`config.mk`:
```
export PLATFORM = asap7
export DESIGN_NAME = uart_tx_fifo
export DESIGN_NICKNAME = d
export VERILOG_FILES = /design/src/rtl/uart_tx_fifo.sv
export SDC_FILE = /design/constraint.sdc
export NUM_CORES = 1
export LEC_CHECK = 0
export ABC_CLOCK_PERIOD_IN_PS = 280
export BUFFER_PORTS_ARGS = -buffer_cell BUFx4_ASAP7_75t_R
export CAP_MARGIN = 20
export CORE_MARGIN = 1
export CORE_UTILIZATION = 40
export CORNER = TC
export DETAILED_ROUTE_END_ITERATION = 8
export PLACE_DENSITY = 0.57
export SYNTH_ARGS = -nofsm -noshare
export SYNTH_HDL_FRONTEND = slang
export SYNTH_SLANG_ARGS = --single-unit
```
`constraint.sdc`:
```
# times in ps, capacitances in fF
create_clock -name clk -period 280 [get_ports clk]
set_input_delay 14 -clock clk [delete_from_list [all_inputs] [get_ports clk]]
set_output_delay 14 -clock clk [all_outputs]
set_load 5 [all_outputs]
```
`src/rtl/uart_tx_fifo.sv`:
```
// uart_tx_fifo: 8N1 UART transmitter fed by a small byte FIFO.
//
// The CPU-side bus glue pushes bytes with wr_en/wr_data. A serialiser
// pops them and shifts them out LSB first, with one start bit and one
// stop bit. While the FIFO has data, frames go out back-to-back with no
// idle gap.
//
// Parameters
//   CLK_FREQ   system clock in Hz
//   BAUD_RATE  serial bit rate; one bit lasts CLK_FREQ/BAUD_RATE clocks
//   FIFO_DEPTH FIFO entries (power of two, >= 2)
//
// Ports
//   clk        system clock, rising edge
//   rst        synchronous reset, active-high
//   wr_data    byte to enqueue
//   wr_en      enqueue strobe; dropped silently when the FIFO is full
//   tx_full    FIFO holds FIFO_DEPTH entries (registered)
//   tx_busy    serialiser not idle (registered)
//   fifo_count entries currently queued (registered)
//   tx         serial line, idles high (registered)
module uart_tx_fifo #(
  parameter int CLK_FREQ   = 25000000,
  parameter int BAUD_RATE  = 115200,
  parameter int FIFO_DEPTH = 4
) (
  input  logic                          clk,
  input  logic                          rst,
  input  logic [7:0]                    wr_data,
  input  logic                          wr_en,
  output logic                          tx_full,
  output logic                          tx_busy,
  output logic [$clog2(FIFO_DEPTH):0]   fifo_count,
  output logic                          tx
);

  localparam int DIVIDER = CLK_FREQ / BAUD_RATE;
  localparam int BAUD_W  = (DIVIDER > 1) ? $clog2(DIVIDER) : 1;
  localparam int PTR_W   = $clog2(FIFO_DEPTH);
  localparam int CNT_W   = PTR_W + 1;

  localparam logic [BAUD_W-1:0] BAUD_LAST = BAUD_W'(DIVIDER - 1);
  localparam logic [CNT_W-1:0]  CNT_FULL  = CNT_W'(FIFO_DEPTH);
  localparam logic [CNT_W-1:0]  CNT_ONE   = CNT_W'(1);

  typedef enum logic [1:0] {
    S_IDLE  = 2'd0,
    S_START = 2'd1,
    S_DATA  = 2'd2,
    S_STOP  = 2'd3
  } state_t;

  state_t              state;
  state_t              state_nxt;

  logic [7:0]          fifo_mem [FIFO_DEPTH];
  logic [PTR_W-1:0]    wr_ptr;
  logic [PTR_W-1:0]    rd_ptr;
  logic [CNT_W-1:0]    count;
  logic [CNT_W-1:0]    count_nxt;
  logic                push;
  logic                pop;
  logic                fifo_nonempty;

  logic [BAUD_W-1:0]   baud_cnt;
  logic                baud_end;
  logic [2:0]          bit_idx;
  logic [7:0]          shift;
  logic                shift_load;
  logic                shift_adv;
  logic                tx_nxt;

  // Acceptance is judged on the count before this edge's pop, so a write
  // that lands on the same edge as a pop from a full FIFO is still dropped.
  assign push          = wr_en && (count < CNT_FULL);
  assign fifo_nonempty = (count != '0);
  assign baud_end      = (baud_cnt == BAUD_LAST);

  always_comb begin
    count_nxt = count;
    case ({push, pop})
      2'b10:   count_nxt = count + CNT_ONE;
      2'b01:   count_nxt = count - CNT_ONE;
      default: count_nxt = count;
    endcase
  end

  // ---- FIFO storage and pointers ----
  always_ff @(posedge clk) begin
    if (push) begin
      fifo_mem[wr_ptr] <= wr_data;
    end
  end

  always_ff @(posedge clk) begin
    if (rst) begin
      wr_ptr  <= '0;
      rd_ptr  <= '0;
      count   <= '0;
      tx_full <= 1'b0;
    end else begin
      if (push) begin
        wr_ptr <= wr_ptr + 1'b1;
      end
      if (pop) begin
        rd_ptr <= rd_ptr + 1'b1;
      end
      count   <= count_nxt;
      tx_full <= (count_nxt == CNT_FULL);
    end
  end

  assign fifo_count = count;

  // ---- serialiser: state register ----
  always_ff @(posedge clk) begin
    if (rst) begin
      state <= S_IDLE;
    end else begin
      state <= state_nxt;
    end
  end

  // ---- serialiser: next-state logic ----
  always_comb begin
    state_nxt = state;
    case (state)
      S_IDLE: begin
        if (fifo_nonempty) begin
          state_nxt = S_START;
        end
      end
      S_START: begin
        if (baud_end) begin
          state_nxt = S_DATA;
        end
      end
      S_DATA: begin
        if (baud_end && (bit_idx == 3'd7)) begin
          state_nxt = S_STOP;
        end
      end
      S_STOP: begin
        // Chaining straight into START keeps consecutive frames gap-free.
        if (baud_end) begin
          state_nxt = fifo_nonempty ? S_START : S_IDLE;
        end
      end
      default: state_nxt = S_IDLE;
    endcase
  end

  // ---- serialiser: output / datapath control ----
  always_comb begin
    tx_nxt     = tx;
    pop        = 1'b0;
    shift_load = 1'b0;
    shift_adv  = 1'b0;
    case (state)
      S_IDLE: begin
        tx_nxt = 1'b1;
        if (fifo_nonempty) begin
          pop        = 1'b1;
          shift_load = 1'b1;
          tx_nxt     = 1'b0;
        end
      end
      S_START: begin
        if (baud_end) begin
          tx_nxt = shift[0];
        end
      end
      S_DATA: begin
        if (baud_end) begin
          if (bit_idx == 3'd7) begin
            tx_nxt = 1'b1;
          end else begin
            // shift[1] is the bit that becomes shift[0] after this edge.
            shift_adv = 1'b1;
            tx_nxt    = shift[1];
          end
        end
      end
      S_STOP: begin
        tx_nxt = 1'b1;
        if (baud_end && fifo_nonempty) begin
          pop        = 1'b1;
          shift_load = 1'b1;
          tx_nxt     = 1'b0;
        end
      end
      default: tx_nxt = 1'b1;
    endcase
  end

  // ---- baud timing and bit index ----
  // The counter sits at zero in IDLE, so the first bit after leaving IDLE
  // gets a full DIVIDER clocks; every bit boundary restarts it.
  always_ff @(posedge clk) begin
    if (rst) begin
      baud_cnt <= '0;
      bit_idx  <= '0;
    end else begin
      if ((state == S_IDLE) || baud_end) begin
        baud_cnt <= '0;
      end else begin
        baud_cnt <= baud_cnt + 1'b1;
      end
      if (state != S_DATA) begin
        bit_idx <= '0;
      end else if (baud_end) begin
        bit_idx <= bit_idx + 1'b1;
      end
    end
  end

  // ---- shift register (data path, not reset) ----
  always_ff @(posedge clk) begin
    if (shift_load) begin
      shift <= fifo_mem[rd_ptr];
    end else if (shift_adv) begin
      shift <= {1'b0, shift[7:1]};
    end
  end

  // ---- line and status outputs ----
  always_ff @(posedge clk) begin
    if (rst) begin
      tx      <= 1'b1;
      tx_busy <= 1'b0;
    end else begin
      tx      <= tx_nxt;
      tx_busy <= (state_nxt != S_IDLE);
    end
  end

endmodule

```
==> results of run 1 <==
power breakdown:
part           internal (mW)  total (mW)  switching [mW]
Combinational          0.362       0.651           0.289
Sequential             0.476       0.554          0.0785
Clock                  0.136       0.233          0.0964
Total                  0.974        1.44           0.464
synth_stat cells, types with 2 or more instances:
| library cell | n |
|---|---|
| DFFHQNx1 | 65 |
| AO21x1 | 39 |
| INVx1 | 36 |
| NOR2x1 | 29 |
| NAND2x1 | 27 |
| AND3x1 | 19 |
| AND4x1 | 18 |
| OA211x2 | 18 |
| OR3x1 | 17 |
| AND2x2 | 14 |
| OA21x2 | 10 |
| BUFx2 | 9 |
| BUFx3 | 9 |
| AOI21x1 | 7 |
| OR4x2 | 4 |
| XNOR2x2 | 4 |
| AO31x2 | 3 |
| OA31x2 | 3 |
| OAI21x1 | 3 |
| OR2x2 | 3 |
| OR5x1 | 3 |
| AND5x1 | 2 |
| INVx2 | 2 |
| NAND3x2 | 2 |
| OR4x1 | 2 |
| XOR2x2 | 2 |
final cells by class:
class | instances | area (um^2)
multi-input cells | 236 | 24.5
clock buffers | 15 | 2.03
repair buffers | 73 | 6.69
well taps | 78 | 2.27
inverters | 38 | 1.71
fillers | 579 | 57.0
flip-flops and latches | 65 | 19.0
timing repair:
item	in CTS	in global routing
gates resized for setup	2	1
endpoints found under the hold margin	36	0
pin swaps	8	9
setup buffers	2	1
setup endpoints to repair	3	11
hold buffers	19	0
registers in the layout (all words and copies together) (netlist names), named ones only:
register and count:
rd_ptr 2, fifo_mem 32, tx_busy 1, baud_cnt 8, tx 1, shift 8
tx_full 1, wr_ptr 2, bit_idx 3, state 2, fifo_count 3
metal layers:
| layer | vias to the layer above | wire, um | track usage [%] | part of all wire (%) |
|---|---|---|---|---|
| M2 | 1707 | 362 | 14.9 | 44 |
| M4 | 21 | 46 | 1.89 | 5.5 |
| M6 | 0 | 0 | 0 | 0 |
| M5 | 0 | 24 | 2.83 | 2.9 |
| M7 | - | 0 | 0 | 0 |
| M3 | 107 | 396 | 12.8 | 48 |
| M1 | 1363 | - | - | - |
worst max-delay path: cells and delay by family (launching register included):
| family | cells | cell delay (ps) |
|---|---|---|
| AO/OA/AOI/OAI | 3 | 64 |
| adder cells (fa/ha/maj) | 1 | 24 |
| flip-flops | 1 | 68 |
| AND/OR/NAND/NOR | 4 | 102 |
| buffers and inverters | 1 | 17 |
cell usage in the layout, fill, tap and decap left out, drive strengths merged:
cell	n
BUF	88
DFFHQN	65
AO21	40
INV	38
NOR2	29
NAND2	27
AND3	20
AND4	18
OA211	18
OR3	17
AND2	14
OA21	10
AOI21	7
OR4	6
XNOR2	4
AO31	3
OA31	3
OAI21	3
OR5	3
OR2	3
NAND3	3
XOR2	2
AND5	2
AOI22	1
AO32	1
AOI211	1
FA	1
final timing paths:
path,endpoint,slack (ps),cells past startpoint
hold reg to reg,fifo_mem[3][7],66,2
setup / recovery,tx_full,-8,9
setup reg to reg,tx_full,-8,9
hold / removal,fifo_count[1],6,4
cell families after synthesis:
group,after synthesis,synth area share (%)
xor+xnor,6,2.07
flops,65,40.8
buf+inv,57,7.06
fa+ha+maj,1,0.439
compound gates,87,20.6
simple gates,142,29.0
==> qor.yml, run 1 <==
sta:
  hold_slack_ps: 6.41
  tns_ps: -14.6
  timing.slew.headroom_pct: 72.7
  setup_viol_count_final: 2
  fmax_mhz: 3470
  post-route-period-util_pct: 103
  hold_viol: 0
  tightestPinTransition_ps: 87.5
  fin_skew_ps: 3.72
  setup_slack_ps: -8.25
  final_max_slew_viol_count: 0
  min_period_ps: 288
  rsz0062_at_grt: "true"
cts:
  cts-root-buf: "BUFx4"
  cts_buffer_depth: 2
  cts_buffers: 9
  clkTransAtPathRegs_ps: 20
  cts_tree: "built"
  clk_latency_ps: 62
  cts-htree-levels: 3
  cts_num_sinks: 65
logic_synthesis:
  ys_seq_area_share_pct: 40.8
  ys_seq_elements: 65
  yosys_warnings: 1
  syn_nets: 370
  synth_area_per_cell_um2: 0.130
  syn_inst: 358
  synth_flop_cell: "DFFHQNx1"
  async_flop_share_pct: 0
  yosys.area.top_type: "DFFHQNx1"
  netlist_area_um2: 46.5
  yosysUniqueCellTypes: 34
  synth_top_area_share_pct: 40.8
  ys_top_cells_by_area: "DFFHQNx1, AO21x1, NOR2x1"
cells_and_area:
  layout-drive-gt1-share_pct: 37.0
  syn_to_final_growth_pct: 20.9
  fin_cells: 505
  final_area_um2: 56.2
  num-nets-final: 435
  fin_util_pct: 49.7
  antenna_cells: 0
die:
  start_util_pct: 41.1
  fp.dieArea_um2: 163
  die_h_um: 12.8
  rows: 39
  io_pins: 17
  core_area_um2: 113
  dieWidth_um: 12.8
placement:
  dp.cells: 469
  pre_cts_ws_ps: -16.1
  io_buffers: 16
  place.gp.congestion: 0.504
  post_dp_cell_area_um2: 52.5
  dp_hpwl_um: 571
global_routing:
  grt_start_max_net_pins: 25
  track_usage_pct: 6.59
  grt_pass1_vias: 3029
  overflow: 0
  grt_pass1_wl_mm: 1.38
drt:
  drt_pass1_iterations: 2
  viasPerCell: 6.33
  post-route-drc-count: 0
  wl_per_cell_um: 1.64
  wl_um: 830
  drtIter0Drc: 101
  ant_nets: 0
  vias: 3198
setup_path:
  end_kind: "flip-flop"
  crit_slowest_cell: "DFFHQNx1"
  crit_arrival_ps: 337
  path_cells: "AND2x4 -> AND2x4 -> AO31x2 -> AND2x4 -> FAx1 -> INVx1 -> OR4x1 -> OA21x2 -> AOI22x1"
  r2r-start: "state[0]"
  crit_type: "reg -> reg"
  critPathMaxFanout: 3
  cp-start-kind: "flip-flop"
  cpMostUsedCell: "AND2x4"
  critPathRequiredTime_ps: 329
  cp-startpoint: "state[0]"
  cpPeakStageDelay_ps: 68
run_status:
  violations: "setup timing"
  status: "finished with violations"
power:
  peakVddDrop_mv: 9.02
  power_density_mw_per_mm2: 25600
  p_total_mw: 1.44
  leakagePower_nw: 50.1
min_path:
  hold_class: "in -> reg"
  hold_start: "rst"
job:
  drv_cap: 0
(Power assumes the default switching activity.)
==> run 2: changes to the inputs <==
ABC_CLOCK_PERIOD_IN_PS = 330   (was 280)
PLACE_DENSITY = 0.55   (was 0.57)
clock period = 330 ps   (was 280 ps; I/O delays follow)
==> run 2 against run 1 <==
Highest routed layer unchanged. Critical path depth decreased by 1. Utilization decreased by 2.6 points. The run now ends clean. First-iteration DRC count decreased by 50%. Critical path type unchanged.
==> qor.yml, run 2 (synthesis gave the netlist of run 1 again) <==
drt:
  wl_m2_um: 361
  drt_pass1_iterations: 3
  ant_nets: 0
  wl_um: 816
  viasPerCell: 6.56
  post-route-drc-count: 0
  wl_per_cell_um: 1.69
  m3_length_um: 388
  drtIter0Drc: 51
  vias: 3161
  m4_length_um: 45
sta:
  hold_viol: 0
  final_max_slew_viol_count: 0
  tns_ps: 0
  timing.slew.headroom_pct: 73.0
  hold_slack_ps: 4.69
  fin_skew_ps: 3.76
  post-route-period-util_pct: 92.8
  tightestPinTransition_ps: 86.5
  min_period_ps: 306
  setup_viol_count_final: 0
  fmax_mhz: 3260
  rsz0062_at_grt: "false"
cts:
  cts-hold-fix-buffers: 19
  cts_buffers: 9
  cts-root-buf: "BUFx4"
  cts_buffer_depth: 2
  clkTransAtPathRegs_ps: 22
  clk_latency_ps: 62
  cts-htree-levels: 3
  cts_resized: 0
  cts_num_sinks: 65
  cts_tree: "built"
  post-cts-setup-buffers: 0
setup_path:
  cp-startpoint: "state[1]"
  r2r_cells: 8
  cp-start-kind: "flip-flop"
  critPathRequiredTime_ps: 388
  crit_type: "reg -> reg"
  critPathMaxFanout: 5
  rrSetupSlack_ps: 24
  crit_arrival_ps: 364
  r2r-start: "state[1]"
  end_kind: "flip-flop"
cells_and_area:
  reg_top3: "fifo_mem: 32 flops, baud_cnt: 8 flops, shift: 8 flops"
  fillers: 614
  layout-drive-gt1-share_pct: 32.7
  seq_area_um2: 19.0
  regMostFlops: "fifo_mem"
  final_common_cell: "DFFHQNx1"
  multiInputGateArea_um2: 24.2
  num-nets-final: 411
  syn_to_final_growth_pct: 14.7
  largest_register_ff_count: 32
  antenna_cells: 0
  final_cell_mix: "DFFHQNx1, AO21x1, INVx1"
die:
  start_util_pct: 41.1
  io_pins: 17
  dieWidth_um: 12.8
  die_h_um: 12.8
  fp.dieArea_um2: 163
  rows: 39
  core_area_um2: 113
global_routing:
  grt_pass1_vias: 2969
  grt_pass1_wl_mm: 1.34
  track_usage_pct: 6.38
  grt_start_max_net_pins: 25
  overflow: 0
min_path:
  min_path_cells: 4
  hold_start: "rst"
  hold_class: "in -> reg"
power:
  leakagePower_nw: 44.3
  peakVddDrop_mv: 7.00
  power_density_mw_per_mm2: 21600
placement:
  place.gp.congestion: 0.498
  dp_hpwl_um: 552
  io_buffers: 16
job:
  drv_cap: 0
run_status:
  status: "finished, final reports clean"
## run 2: worst paths after layout
kind | to
setup / recovery | tx_full
hold / removal | fifo_count[1]
setup reg to reg | tx_full
hold reg to reg | fifo_mem[3][2]
## run 2: report_power, final
| part | internal, mW | switching, mW | leakage (nW) |
|---|---|---|---|
| Sequential | 0.404 | 0.0702 | 14.7 |
| Clock | 0.0990 | 0.0821 | 2.30 |
| Combinational | 0.269 | 0.229 | 27.3 |
| Total | 0.771 | 0.381 | 44.3 |
## run 2: through the flow
stage	setup slack [ps]	area [um^2]	util [%]	std cells	power [mW]
6_report	23.6	53.3	47.1	482	1.15
4_1_cts	23.7	53.2	47.0	481	1.16
3_5_place_dp	24.5	50.0	44.2	446	0.980
5_1_grt	13.5	53.3	47.1	482	1.20
3_3_place_gp	28.0	50.0	44.2	446	0.981
2_1_floorplan	12.6	46.5	-	358	0.914
## run 2: area by class of cell
type / count / share of cell area (%)
clock buffers: 16 / 3.50
inverters: 38 / 3.17
repair buffers: 49 / 8.04
flip-flops and latches: 65 / 35.6
multi-input cells: 236 / 45.5
well taps: 78 / 4.27
## run 2: per-layer routing
layer / GRT usage, % / share of wire [%] / vias to the layer above
M7: 0 / 0 / -
M6: 0 / 0 / 0
M5: 2.48 / 2.5 / 0
M4: 1.82 / 5.5 / 22
M3: 11.9 / 48 / 114
M2: 15.2 / 44 / 1709
M1: - / - / 1316
## run 2: critical path, cell delays in order (launching register included)
cell,delay [ps]
DFFHQNx1,67
AND2x2,35
AND2x2,23
AO31x2,25
AND2x2,23
FAx1,64
NAND2x1,24
AO31x2,29
AOI22x1,12
